--- src/rtl/trap_ctrl.sv ---
// trap_ctrl: machine-mode trap initiator (exception/interrupt/mret select, CSR handshake, fetch redirect).
// Define TRAP_CTRL_VECTORED_EN to enable vectored interrupt targets when mtvec[1:0]=01.
module trap_ctrl #(
  parameter int MXLEN = 32
) (
  input  logic             i_clk,
  input  logic             i_rst,
  input  logic             i_valid,
  input  logic [MXLEN-1:0] i_pc,
  input  logic             i_exc_iaddr_mis,
  input  logic             i_exc_illegal,
  input  logic             i_exc_ebreak,
  input  logic             i_exc_ecall,
  input  logic             i_exc_laddr_mis,
  input  logic             i_exc_saddr_mis,
  input  logic [MXLEN-1:0] i_exc_tval,
  input  logic             i_mret,
  input  logic             i_irq_soft,
  input  logic             i_irq_timer,
  input  logic             i_irq_ext,
  input  logic             i_mstatus_mie,
  input  logic [MXLEN-1:0] i_mie,
  input  logic [MXLEN-1:0] i_mtvec,
  input  logic [MXLEN-1:0] i_mepc,
  output logic             o_flush,
  output logic             o_stall,
  output logic             o_trap_req,
  output logic [MXLEN-1:0] o_trap_cause,
  output logic [MXLEN-1:0] o_trap_tval,
  output logic [MXLEN-1:0] o_trap_pc,
  output logic             o_mret_req,
  output logic             o_redirect,
  output logic [MXLEN-1:0] o_redirect_pc,
  output logic [MXLEN-1:0] o_mip
);
  typedef enum logic [1:0] {IDLE, TRAP, MRET, REDIR} state_t;
  state_t           r_state;
  logic [2:0]       r_mip;
  logic [MXLEN-1:0] r_target;
  logic [MXLEN-1:0] w_en, w_base, w_target, w_tval;
  logic [MXLEN-2:0] w_code;
  logic             w_irq, w_exc, w_sel, w_vec, w_unused;

  always_comb begin
    o_mip     = '0;
    o_mip[3]  = r_mip[0];
    o_mip[7]  = r_mip[1];
    o_mip[11] = r_mip[2];
  end

  assign w_en  = o_mip & i_mie & {MXLEN{i_mstatus_mie}};
  assign w_irq = w_en[11] | w_en[3] | w_en[7];
  assign w_exc = i_exc_iaddr_mis | i_exc_illegal | i_exc_ebreak | i_exc_ecall |
                 i_exc_laddr_mis | i_exc_saddr_mis;
  assign w_sel = (r_state == IDLE) && i_valid && (w_irq || w_exc || i_mret);
  // Gated by reset so nothing leaks out of the block while it is held in reset.
  assign o_flush = i_rst && w_sel;
  assign o_stall = r_state != IDLE;

  assign w_code = w_en[11]        ? (MXLEN-1)'(11) :
                  w_en[3]         ? (MXLEN-1)'(3)  :
                  w_en[7]         ? (MXLEN-1)'(7)  :
                  i_exc_iaddr_mis ? (MXLEN-1)'(0)  :
                  i_exc_illegal   ? (MXLEN-1)'(2)  :
                  i_exc_ebreak    ? (MXLEN-1)'(3)  :
                  i_exc_ecall     ? (MXLEN-1)'(11) :
                  i_exc_laddr_mis ? (MXLEN-1)'(4)  : (MXLEN-1)'(6);

  assign w_tval = w_irq                             ? '0         :
                  (i_exc_iaddr_mis | i_exc_illegal) ? i_exc_tval :
                  i_exc_ebreak                      ? i_pc       :
                  i_exc_ecall                       ? '0         : i_exc_tval;

  assign w_base = {i_mtvec[MXLEN-1:2], 2'b00};
`ifdef TRAP_CTRL_VECTORED_EN
  assign w_vec = w_irq && (i_mtvec[1:0] == 2'b01);
`else
  assign w_vec = 1'b0;
`endif
  assign w_target = w_vec ? w_base + (MXLEN'(w_code) << 2) : w_base;
  assign w_unused = ^{w_en, i_mtvec[1:0]};

  always_ff @(posedge i_clk or negedge i_rst) begin
    if (!i_rst) begin
      r_state       <= IDLE;
      r_mip         <= '0;
      r_target      <= '0;
      o_trap_req    <= 1'b0;
      o_trap_cause  <= '0;
      o_trap_tval   <= '0;
      o_trap_pc     <= '0;
      o_mret_req    <= 1'b0;
      o_redirect    <= 1'b0;
      o_redirect_pc <= '0;
    end else begin
      r_mip      <= {i_irq_ext, i_irq_timer, i_irq_soft};
      o_trap_req <= 1'b0;
      o_mret_req <= 1'b0;
      o_redirect <= 1'b0;
      case (r_state)
        IDLE: if (w_sel) begin
          if (w_irq || w_exc) begin
            r_state      <= TRAP;
            o_trap_req   <= 1'b1;
            o_trap_cause <= {w_irq, w_code};
            o_trap_tval  <= w_tval;
            o_trap_pc    <= i_pc;
            r_target     <= w_target;
          end else begin
            r_state    <= MRET;
            o_mret_req <= 1'b1;
          end
        end
        TRAP: begin
          r_state       <= REDIR;
          o_redirect    <= 1'b1;
          o_redirect_pc <= r_target;
        end
        MRET: begin
          r_state       <= REDIR;
          o_redirect    <= 1'b1;
          o_redirect_pc <= i_mepc & ~MXLEN'(3);
        end
        default: r_state <= IDLE;
      endcase
    end
  end
endmodule

--- config.mk ---
export PLATFORM = ihp-sg13g2
export DESIGN_NAME = trap_ctrl
export DESIGN_NICKNAME = d
export VERILOG_FILES = /design/src/rtl/trap_ctrl.sv
export SDC_FILE = /design/constraint.sdc
export NUM_CORES = 1
export LEC_CHECK = 0
export ABC_AREA = 1
export BUFFER_PORTS_ARGS = -buffer_cell sg13g2_buf_2
export CAP_MARGIN = 5
export CORE_UTILIZATION = 53
export CTS_CLUSTER_SIZE = 4
export DETAILED_ROUTE_END_ITERATION = 6
export PLACE_DENSITY_LB_ADDON = 0.15
export SYNTH_ARGS = -nofsm -noshare
export SYNTH_HDL_FRONTEND = slang
export SYNTH_SLANG_ARGS = --single-unit
--- constraint.sdc ---
create_clock -name i_clk -period 2.38 [get_ports i_clk]
set_input_delay 0.476 -clock i_clk [delete_from_list [all_inputs] [get_ports i_clk]]
set_output_delay 0.476 -clock i_clk [all_outputs]
set_load 0.1 [all_outputs]
==> metrics.md, run 1 <==
| Metric | Value |
|---|---|
| Outcome | `finished with violations` |
| Failing checks | `fanout limit` |
| Unrepaired setup endpoints after global routing | `no` |
| Antenna diodes | `0` |
| Area Growth Syn to Fin | `28.8%` |
| Remaining global-route overflow | `0` |
| N_taps | `0` |
| Syn_area_per_cell | `16.7 um^2` |
| Root Buffer | `buf_8` |
| Synthesized cell area | `between 10000 and 15000 um^2` |
| Share of the synthesized area in the top cell type | `around 52%` |
| Max Fclk | `slightly above 500 MHz` |
| Endpoint class of the critical path | `output port` |
| Worst-margin pin slew | `about 0.34 ns` |
| Sequential area share after synthesis | `51.8%` |
| Fin crit period | `1.98 ns` |
| DRC viols | `0` |
| P per Cell Area | `786 nW/um^2` |
| Fillers | `1120` |
| Initial Utilization | `between 50 and 60%` |
| Maximum VDD drop | `33.6 mV` |
| Final setup viols | `0` |
| NumNets Final | `1295` |
| Routed Antenna Nets | `0` |
| GP Congestion | `between 0.6 and 0.7` |
| Setup TNS | `0 ns` |
| Yosys cell types | `23` |
| Row count | `40` |
| Max-fanout violation count | `1` |
| Vias | `just under 6000` |
| Metal4 wire length | `slightly below 600 um` |
| CTS buffer count | `a little under 50` |
| Xor and xnor fraction of the mapped netlist area | `0%` |
| Clock Path Buffers | `3` |
| CTS tree | `done` |
| Worst EP required | `about 1.9 ns` |
| Pre-antenna DRT Iters | `5` |
| Largest net degree at the start of global routing | `17` |
| Worst-path fanout max | `7` |
| Total power | `approximately 13 mW` |
| Largest area contributor in the netlist | `dfrbpq_1` |
| GRT Total Usage | `around 11%` |
| DR WL/cell | `26.6 um` |
| Worst min path class | `in -> reg` |
| Number of synthesis warnings | `1` |
| Worst EP arrival | `about 1.5 ns` |
| Cts hold-fix bufs | `0` |
| WL Metal3 | `between 10000 and 15000 um` |
| Clock transition at path regs | `0.03 ns` |
| Via count of the first global-routing pass | `6425` |
| Post-DP HPWL | `roughly 25000 um` |
| Post_cts resized | `0` |
| Largest family of logic cells by synthesized area | `simple AND/OR/NAND/NOR gates` |
| Final wirelength | `between 20000 and 30000 um` |
| Max Cap Violations | `0` |
| Antenna violations before repair | `0` |
| Core Area | `between 20000 and 25000 um^2` |
| Chip height | `between 150 and 200 um` |
| Hold Crit Start | `i_irq_timer` |
| Clock insertion delay at the later pin of the skew report | `between 0.3 and 0.4 ns` |
| Post-synthesis instance total | `776` |
| # Post-CTS Setup Buffers | `0` |
| Number of clock sinks | `approximately 140` |
| Top sig layer | `Metal4` |
| Final Hold Fails | `0` |
| IO Count | `about 340` |
| Worst r2r src | `r_mip[1]` |
| Crit share post-route | `between 80% and 90%` |
| CP startpoint kind | `primary input` |
| CP startpoint | `i_mstatus_mie` |
| First-pass GRT wire length | `44600 um` |
| Final Skew | `slightly above 0.008 ns` |
| Top FF cell, synth | `dfrbpq_1` |
| Share of layout cells above drive strength 1 | `roughly 45%` |
| WS Path Type | `in -> out` |
| Via density | `between 5 and 6` |
| Full die area | `roughly 37000 um^2` |
| Slew headroom | `between 80% and 90%` |
| Max-slew violations | `0` |
| Simple-Gate Fraction of Synth Area | `28.0%` |
| Top cells by area, synth | `dfrbpq_1 52%, nand2_2 17%, nand3_1 9.6%` |
| Initial DRC count | `roughly 310` |
| Port bufs | `approximately 250` |
| Count of state elements after synthesis | `around 140` |
| Htree depth | `5` |
| Mux share of post-synthesis cell area | `0%` |
| Die Wd | `roughly 190 um` |
| Post-synthesis compound-gate area fraction | `between 7 and 8%` |
| P_leak | `565 nW` |
| Metal2 WL | `roughly 16000 um` |
[sequential cells by signal, indices dropped and copies added, names as in the netlist, 2 cells and up]
register,flops
o_redirect_pc,30
o_trap_cause,5
o_trap_pc,32
o_trap_tval,32
r_mip,3
r_state,2
r_target,30
[cell usage after synthesis, types with 3 or more instances]
| cell type | number |
|---|---|
| a21oi_1 | 3 |
| a22oi_1 | 31 |
| buf_1 | 82 |
| buf_16 | 10 |
| buf_2 | 15 |
| buf_8 | 3 |
| dfrbpq_1 | 137 |
| inv_1 | 71 |
| nand2_2 | 202 |
| nand3_1 | 137 |
| nor2_1 | 5 |
| o21ai_1 | 65 |
[critical path, cell delays in order]
cell     delay, ns
buf_2         0.09
nand3_1       0.16
nand3_1       0.14
nor3_1        0.07
nor3_2        0.25
and2_1        0.21
buf_16        0.11
[cell type report]
type,count,area [um^2],share of cell area [%]
tie,58,421,2.52
timing repair buffer,348,3030,18.2
sequential,137,6710,40.2
clock inverter,9,49.0,0.294
multi-input combinational,456,4570,27.4
inverter,71,386,2.32
clock buffer,49,1500,9.02
[path summary, 6_finish.rpt]
check                                    to  slack, ns  cells past startpoint
setup / recovery                    o_flush       0.40                      7
setup reg to reg              o_trap_pc[15]       0.74                      9
max in group asynchronous  o_redirect_pc[3]       1.29                      4
hold / removal                     r_mip[1]       0.19                      1
hold reg to reg              o_trap_tval[1]       0.29                      2
min in group asynchronous        o_trap_req       0.36                      1
[power breakdown]
part / switching, mW / internal [mW] / total, mW
Combinational: 4.07 / 1.19 / 5.27
Clock: 0.825 / 2.00 / 2.83
Sequential: 0.425 / 4.59 / 5.01
Total: 5.32 / 7.78 / 13.1
[logic make-up (layout without fill, tap and decap cells)]
family	count (synthesis)	in the layout
and+or+nand+nor	357	357
buffers and inverters	182	477
DFF	137	137
AOI/OAI and AO/OA	99	99
other	1	58
[cell usage in the layout (no fill, tap or decap), drive strengths merged]
| master | count |
|---|---|
| and2 | 2 |
| nand3 | 137 |
| nor2 | 7 |
| buf | 397 |
| tielo | 58 |
| inv | 80 |
| a21oi | 3 |
| nor3 | 3 |
| nand2 | 203 |
| nand4 | 1 |
| o21ai | 65 |
| a22oi | 31 |
| nand3b | 1 |
| nor4 | 1 |
| nor2b | 2 |
| dfrbpq | 137 |
[layer usage]
metal	vias to the layer above	global-route usage [%]
Metal5	-	0
Metal4	0	0
Metal3	95	17.7
Metal2	2642	26.3
Metal1	3226	-
[metrics by stage]
stage | hold WS (ns) | cell area (um^2) | utilization (%) | cells | worst slack (ns)
3_5_place_dp | 0.285 | 15100 | 64.1 | 1070 | 0.337
5_1_grt | 0.165 | 16700 | 70.7 | 1128 | 0.251
2_1_floorplan | 0.275 | 13400 | - | 833 | 0.408
4_1_cts | 0.172 | 16700 | 70.7 | 1128 | 0.365
3_3_place_gp | 0.283 | 15100 | 64.1 | 1070 | 0.378
6_report | 0.195 | 16700 | 70.7 | 1128 | 0.396
(Power assumes the default switching activity.)
==> inputs of run 2 (changes only) <==
--- a/config.mk
+++ b/config.mk
@@ -5,10 +5,10 @@
 export SDC_FILE = /design/constraint.sdc
 export NUM_CORES = 1
 export LEC_CHECK = 0
-export ABC_AREA = 1
+export ABC_AREA = 0
 export BUFFER_PORTS_ARGS = -buffer_cell sg13g2_buf_2
 export CAP_MARGIN = 5
-export CORE_UTILIZATION = 53
+export CORE_UTILIZATION = 44
 export CTS_CLUSTER_SIZE = 4
 export DETAILED_ROUTE_END_ITERATION = 6
 export PLACE_DENSITY_LB_ADDON = 0.15
==> constraint.sdc (replaced) <==
create_clock -name i_clk -period 1.8 [get_ports i_clk]
set_input_delay 0.36 -clock i_clk [delete_from_list [all_inputs] [get_ports i_clk]]
set_output_delay 0.36 -clock i_clk [all_outputs]
set_load 0.1 [all_outputs]
==> metrics.md, run 2 <==
| Metric | Value |
|---|---|
| Outcome | `finished with violations (unchanged)` |
| Failing checks | `fanout limit (unchanged)` |
| WS Path Type | `reg -> out (was in -> out)` |
| Worst-margin pin slew | `0.262 ns (was 0.340 ns)` |
| Yosys cell types | `26 (was 23)` |
| Final hold slack | `0.0799 ns (was 0.195 ns)` |
| Worst min path class | `in -> reg (unchanged)` |
| Final setup viols | `0 (unchanged)` |
| R2r worst-path depth | `8 (was 9)` |
| Hold Path Stages | `1 (unchanged)` |
| DR WL/cell | `30.6 um (was 26.6 um)` |
| Crit share post-route | `~91%` |
| Post-synthesis instance total | `595 (was 776)` |
| Metal4 wire length | `327 um (was 589 um)` |
| Share of the synthesized area in the top cell type | `56.8% (was 51.8%)` |
| Final Skew | `0.00650 ns (was 0.00825 ns)` |
| Area Growth Syn to Fin | `34.2% (was 28.8%)` |
| Fillers | `1289 (was 1120)` |
| Metal2 WL | `15400 um (was 15500 um)` |
| Top FF cell, synth | `dfrbpq_1 (unchanged)` |
| NumNets Final | `1112 (was 1295)` |
| Worst r2r src | `r_state[1] (was r_mip[1])` |
| # Post-CTS Setup Buffers | `0 (unchanged)` |
| Switch Pwr | `6.81 mW (was 5.32 mW)` |
| Number of synthesis warnings | `1 (unchanged)` |
| Worst EP required | `1.44 ns (was 1.90 ns)` |
| Largest area contributor in the netlist | `dfrbpq_1 (unchanged)` |
| Syn_area_per_cell | `19.9 um^2 (was 16.7 um^2)` |
| Cts hold-fix bufs | `0 (unchanged)` |
| Top-count cell post-synth | `dfrbpq_1 (was nand2_2)` |
| Htree depth | `5 (unchanged)` |
| P_int | `10.6 mW (was 7.78 mW)` |
| Hold Crit Endpoint | `r_mip[2] (was r_mip[1])` |
| Cells after DPL | `887 (was 1070)` |
| Largest family of logic cells by synthesized area | `multiplexers (was simple AND/OR/NAND/NOR gates)` |
| First-pass GRT wire length | `42900 um (was 44600 um)` |
| Antenna diodes | `0 (unchanged)` |
| Worst-path fanout max | `5 (was 7)` |
| Setup slack, reg-to-reg | `0.28 ns (was 0.74 ns)` |
| Simple-Gate Fraction of Synth Area | `5.79% (was 28.0%)` |
| Endpoint class of the critical path | `output port (unchanged)` |
| Worst EP arrival | `1.27 ns (was 1.51 ns)` |
| Vias | `5359 (was 5963)` |
| Pre-antenna DRT Iters | `4 (was 5)` |
| Clock power frac | `21.6% (about the same)` |
| Share of layout cells above drive strength 1 | `34.3% (was 45.0%)` |
| Hold Crit Start | `i_irq_ext (was i_irq_timer)` |
| Max Cap Violations | `0 (unchanged)` |
| Core Area | `25900 um^2 (was 23600 um^2)` |
| Gate power share | `40.5% (was 40.2%)` |
| Routed Antenna Nets | `0 (unchanged)` |
| Slew headroom | `89.6% (was 86.4%)` |
| CP startpoint kind | `flip-flop (was primary input)` |
| Initial DRC count | `269 (was 314)` |
| Full die area | `39600 um^2 (was 36600 um^2)` |
| Reg-to-reg endpoint | `o_redirect_pc[16] (was o_trap_pc[15])` |
| Total power | `17.4 mW (was 13.1 mW)` |
| Synthesized cell area | `11800 um^2 (was 12900 um^2)` |
| Via count of the first global-routing pass | `5840 (was 6425)` |
| Final Hold Fails | `0 (unchanged)` |
| Max-fanout violation count | `1 (unchanged)` |
| Largest net degree at the start of global routing | `17 (unchanged)` |
| Mux share of post-synthesis cell area | `14.6% (was 0%)` |
| CTS tree | `done (unchanged)` |
| Multi-input gate area | `4020 um^2 (was 4570 um^2)` |
| Post_cts resized | `0 (unchanged)` |
| Final Non-Filler Cells | `945 (was 1128)` |
| Maximum VDD drop | `15.4 mV (was 33.6 mV)` |
| Max-slew violations | `0 (unchanged)` |
| Root Buffer | `buf_8 (unchanged)` |
| FF+latch area | `6720 um^2 (was 6710 um^2)` |
| Port bufs | `247 (unchanged)` |
| Top sig layer | `Metal4 (unchanged)` |
| Die Wd | `199 um (was 191 um)` |
| Count of state elements after synthesis | `137 (unchanged)` |
| Top cells by area, synth | `dfrbpq_1 57%, mux2_1 15%, o21ai_1 7.7% (was dfrbpq_1 52%, nand2_2 17%, nand3_1 9.6%)` |
| GP Congestion | `0.624 (was 0.628)` |
| GRT Total Usage | `9.54% (was 10.8%)` |
| Remaining global-route overflow | `0 (unchanged)` |
| Switching share of power | `39.2% (was 40.6%)` |
| Final wirelength | `29000 um (was 30000 um)` |
| Synth top cells by count | `137 x dfrbpq_1, 100 x o21ai_1, 95 x mux2_1 (was 202 x nand2_2, 137 x dfrbpq_1, 137 x nand3_1)` |
| Unrepaired setup endpoints after global routing | `no (unchanged)` |
| Max Fclk | `slightly above 600 MHz` |
| Commonest non-fill, non-tap cell in the layout | `buf_2 (unchanged)` |
| Initial Utilization | `45.6% (was 54.9%)` |
| Number of clock sinks | `137 (unchanged)` |
| Most frequent cells in the layout | `257 x buf_2, 134 x dfrbpq_1, 100 x o21ai_1 (was 249 x buf_2, 202 x nand2_2, 137 x nand3_1, 137 x dfrbpq_1, 96 x buf_1)` |
| Post-DP HPWL | `23400 um (was 24500 um)` |
| Part of the power in registers | `37.9% (was 38.3%)` |
| Xor and xnor fraction of the mapped netlist area | `0.123% (was 0%)` |
| CTS buffer count | `49 (unchanged)` |
| CP startpoint | `r_mip[2] (was i_mstatus_mie)` |
| Fin crit period | `~1.6 ns` |
| DRC viols | `0 (unchanged)` |
| WL Metal3 | `13200 um (was 13900 um)` |
| Setup TNS | `0 ns (unchanged)` |
| IO Count | `339 (unchanged)` |
| Chip height | `199 um (was 191 um)` |
| Clock transition at path regs | `0.02 ns (was 0.03 ns)` |
| P per Cell Area | `1100 nW/um^2 (was 786 nW/um^2)` |
| Top flop regs | `o_trap_pc (32), o_trap_tval (32) (unchanged)` |
| Clock insertion delay at the later pin of the skew report | `0.37 ns (about the same)` |
| Post-synthesis compound-gate area fraction | `13.4% (was 7.36%)` |
| Row count | `42 (was 40)` |
| Antenna violations before repair | `0 (unchanged)` |
| Sequential area share after synthesis | `56.8% (was 51.8%)` |
| N_taps | `0 (unchanged)` |
| Clock Path Buffers | `3 (unchanged)` |
| P_leak | `764 nW (was 565 nW)` |
| Via density | `5.67 (was 5.29)` |
[run 2: cell types whose count changed in the layout (fill, tap and decap cells not counted), moves of 6 or more]
cell,before,now
nand3_1,137,5
buf_8,33,39
inv_1,80,16
a21oi_1,3,32
o21ai_1,65,100
nand2_2,202,0
buf_1,96,71
mux2_1,0,95
buf_2,249,257
nand2b_1,0,31
nor2_1,5,31
[run 2: final cells by class]
type | count | share of cell area (%)
inverters | 8 | 0.354
flip-flops and latches | 137 | 42.3
repair buffers | 340 | 19.6
multi-input cells | 344 | 25.3
clock inverters | 9 | 0.309
clock buffers | 49 | 9.48
tie cells | 58 | 2.65
[run 2: logic make-up after synthesis]
kind of cell,count (synthesis)
xor+xnor,1
compound gates,168
buf+inv,113
flops,137
mux,95
simple gates,80
other cells,1
[run 2: how the worst max path moves through the flow]
stage	to	cells past startpoint
final	o_flush	6
after global routing	o_flush	6
after CTS	o_flush	6
after detailed placement	o_trap_tval[5]	9
after global placement	o_trap_tval[7]	9
after floorplan	o_flush	8
[run 2: stage by stage]
step	area [um^2]	worst slack, ns	util (%)
2_1_floorplan	12200	0.104	-
6_report	15900	0.170	61.3
3_5_place_dp	14300	0.133	55.3
3_3_place_gp	14300	0.163	55.3
4_1_cts	15900	0.133	61.3
5_1_grt	15900	0.0557	61.3
[run 2: power groups by stage]
| stage | Sequential [mW] | Combinational [mW] | Clock, mW |
|---|---|---|---|
| after global placement | 6.60 | 6.97 | 0 |
| after floorplan | 9.91 | 2.28 | 0 |
| after global routing | 6.71 | 7.36 | 3.95 |
| after detailed placement | 6.62 | 7.04 | 0 |
| after CTS | 6.61 | 7.06 | 3.79 |
| final | 6.59 | 7.05 | 3.75 |
[run 2: worst max-delay path, cell delays in order, from the launching register on]
cell      delay [ns]
dfrbpq_2        0.18
a22oi_1         0.10
a21o_1          0.14
and3_1          0.14
buf_1           0.12
a21oi_2         0.10
buf_16          0.11
[run 2: per-layer routing]
layer,vias up,track usage (%)
Metal2,2513,23.5
Metal1,2786,-
Metal3,60,15.4
Metal4,0,0.145
Metal5,-,0
==> inputs of run 3 (changes only) <==
--- a/config.mk
+++ b/config.mk
@@ -6,7 +6,7 @@
 export NUM_CORES = 1
 export LEC_CHECK = 0
 export ABC_AREA = 0
-export BUFFER_PORTS_ARGS = -buffer_cell sg13g2_buf_2
+export BUFFER_PORTS_ARGS = -buffer_cell sg13g2_buf_4
 export CAP_MARGIN = 5
 export CORE_UTILIZATION = 44
 export CTS_CLUSTER_SIZE = 4
==> metrics.md, run 3 (same netlist as run 2, synthesis figures left out) <==
| Metric | Value |
|---|---|
| Clock power frac | `20.9% (was 21.6%)` |
| Post_cts resized | `0 (unchanged)` |
| NumNets Final | `1117 (was 1112)` |
| Slew headroom | `89.6% (about the same)` |
| Cells after DPL | `892 (was 887)` |
| Worst EP required | `1.44 ns (about the same)` |
| Max Fclk | `613 MHz (about the same)` |
| Via count of the first global-routing pass | `5922 (was 5840)` |
| Max-fanout violation count | `1 (unchanged)` |
| Worst-path fanout max | `3 (was 5)` |
| Pre-antenna DRT Iters | `4 (unchanged)` |
| Worst EP arrival | `1.27 ns (about the same)` |
| GRT Total Usage | `9.87% (was 9.54%)` |
| Largest net degree at the start of global routing | `17 (unchanged)` |
| Remaining global-route overflow | `0 (unchanged)` |
| Top flop regs | `o_trap_pc (32), o_trap_tval (32) (unchanged)` |
| Place WS | `0.0536 ns (was 0.133 ns)` |
| Post-DP HPWL | `24300 um (was 23400 um)` |
| Share of layout cells above drive strength 1 | `32.9% (was 34.3%)` |
| Final Cell Area | `17100 um^2 (was 15900 um^2)` |
| Part of the power in registers | `36.9% (was 37.9%)` |
| Multi-input gate area | `4020 um^2 (unchanged)` |
| Final Skew | `0.00428 ns (was 0.00650 ns)` |
| Worst-margin pin slew | `0.261 ns (was 0.262 ns)` |
| CP startpoint kind | `flip-flop (unchanged)` |
| Switching share of power | `38.3% (was 39.2%)` |
| CTS tree | `done (unchanged)` |
| Crit share post-route | `90.7% (was 90.6%)` |
| First-pass GRT wire length | `43800 um (was 42900 um)` |
| Final Non-Filler Cells | `950 (was 945)` |
| Metal4 wire length | `575 um (was 327 um)` |
| Final Hold Fails | `0 (unchanged)` |
| Row count | `42 (unchanged)` |
| Metal2 WL | `15700 um (was 15400 um)` |
| Hold Path Stages | `1 (unchanged)` |
| Unrepaired setup endpoints after global routing | `no (unchanged)` |
| DRC viols | `0 (unchanged)` |
| Clock insertion delay at the later pin of the skew report | `0.37 ns (about the same)` |
| IO Count | `339 (unchanged)` |
| GP Congestion | `0.626 (was 0.624)` |
| Top sig layer | `Metal4 (unchanged)` |
| Final setup viols | `0 (unchanged)` |
| Post-DP Area | `15600 um^2 (was 14300 um^2)` |
| Full die area | `39600 um^2 (unchanged)` |
| Worst min path class | `in -> reg (unchanged)` |
| Maximum VDD drop | `10.6 mV (was 15.4 mV)` |
| Clock transition at path regs | `0.03 ns (was 0.02 ns)` |
| Die Wd | `199 um (unchanged)` |
| Final core utilization | `66.1% (was 61.3%)` |
| R2r worst-path depth | `8 (unchanged)` |
| Via density | `5.70 (was 5.67)` |
| Endpoint class of the critical path | `output port (unchanged)` |
| Vias | `5418 (was 5359)` |
| N_taps | `0 (unchanged)` |
| Htree depth | `5 (unchanged)` |
| Root Buffer | `buf_8 (unchanged)` |
| Area Growth Syn to Fin | `44.8% (was 34.2%)` |
| Antenna diodes | `0 (unchanged)` |
| DR WL/cell | `31.1 um (was 30.6 um)` |
| WL Metal3 | `13200 um (about the same)` |
| Outcome | `finished with violations (unchanged)` |
| FF+latch area | `6720 um^2 (unchanged)` |
| Initial Utilization | `45.6% (unchanged)` |
| WS Path Type | `reg -> out (unchanged)` |
| Clock Path Buffers | `3 (unchanged)` |
| CTS buffer count | `49 (unchanged)` |
| Max Cap Violations | `0 (unchanged)` |
| Chip height | `199 um (unchanged)` |
| Initial DRC count | `297 (was 269)` |
| Core Area | `25900 um^2 (unchanged)` |
| Final wirelength | `29500 um (was 29000 um)` |
| Max-slew violations | `0 (unchanged)` |
| Final hold slack | `0.0801 ns (was 0.0799 ns)` |
| P_leak | `721 nW (was 764 nW)` |
| Port bufs | `247 (unchanged)` |
| Gate power share | `42.3% (was 40.5%)` |
| Switch Pwr | `6.87 mW (was 6.81 mW)` |
| # Post-CTS Setup Buffers | `0 (unchanged)` |
| Commonest non-fill, non-tap cell in the layout | `buf_4 (was buf_2)` |
| P_int | `11.1 mW (was 10.6 mW)` |
| Worst setup margin | `0.168 ns (was 0.170 ns)` |
| Antenna violations before repair | `0 (unchanged)` |
| Most frequent cells in the layout | `249 x buf_4, 134 x dfrbpq_1, 100 x o21ai_1 (was 257 x buf_2, 134 x dfrbpq_1, 100 x o21ai_1)` |
| Number of clock sinks | `137 (unchanged)` |
| Total power | `18.0 mW (was 17.4 mW)` |
| Fin crit period | `1.63 ns (about the same)` |
| Setup TNS | `0 ns (unchanged)` |
| P per Cell Area | `1050 nW/um^2 (was 1100 nW/um^2)` |
| Cts hold-fix bufs | `0 (unchanged)` |
| Fillers | `1184 (was 1289)` |
| Failing checks | `fanout limit (unchanged)` |
| Routed Antenna Nets | `0 (unchanged)` |
run 3: cell count changes in the layout (fill, tap and decap cells not counted):
| cell | previous run | this run |
|---|---|---|
| buf_2 | 257 | 7 |
| buf_4 | 5 | 249 |
| buf_1 | 71 | 87 |
| buf_8 | 39 | 35 |
| buf_16 | 17 | 16 |
run 3: worst paths after layout:
kind / from / endpoint / slack, ns
hold / removal: i_irq_ext / r_mip[2] / 0.08
hold reg to reg: o_trap_tval[16] / o_trap_tval[16] / 0.29
max in group asynchronous: i_rst / o_redirect_pc[13] / 0.85
min in group asynchronous: i_rst / o_trap_pc[21] / 0.33
setup / recovery: r_mip[2] / o_flush / 0.17
setup reg to reg: r_state[0] / o_trap_tval[6] / 0.21
run 3: routing by layer:
metal   track usage (%)  vias up
Metal5                0        -
Metal4            0.347        0
Metal3             15.5       77
Metal2             24.5     2543
Metal1                -     2798
run 3: final cells by class:
class	instances	share of cell area (%)
multi-input combinational	344	23.5
clock inverter	9	0.286
inverter	8	0.329
tie	58	2.46
timing repair buffer	345	25.4
clock buffer	49	8.79
sequential	137	39.2
run 3: worst max-delay path, stage by stage, from the launching register on:
cell and delay (ns):
dfrbpq_2 0.19, a22oi_1 0.10, a21o_1 0.14, and3_1 0.14
buf_1 0.09, a21oi_2 0.09, buf_4 0.16
run 3: power by group through the flow:
stage	sequential (mW)	clock (mW)	combinational, mW
finish	6.62	3.75	7.59
global route	6.74	3.94	7.92
CTS	6.63	3.78	7.62
detailed placement	6.64	0	7.59
global placement	6.61	0	7.51
floorplan	9.91	0	2.28
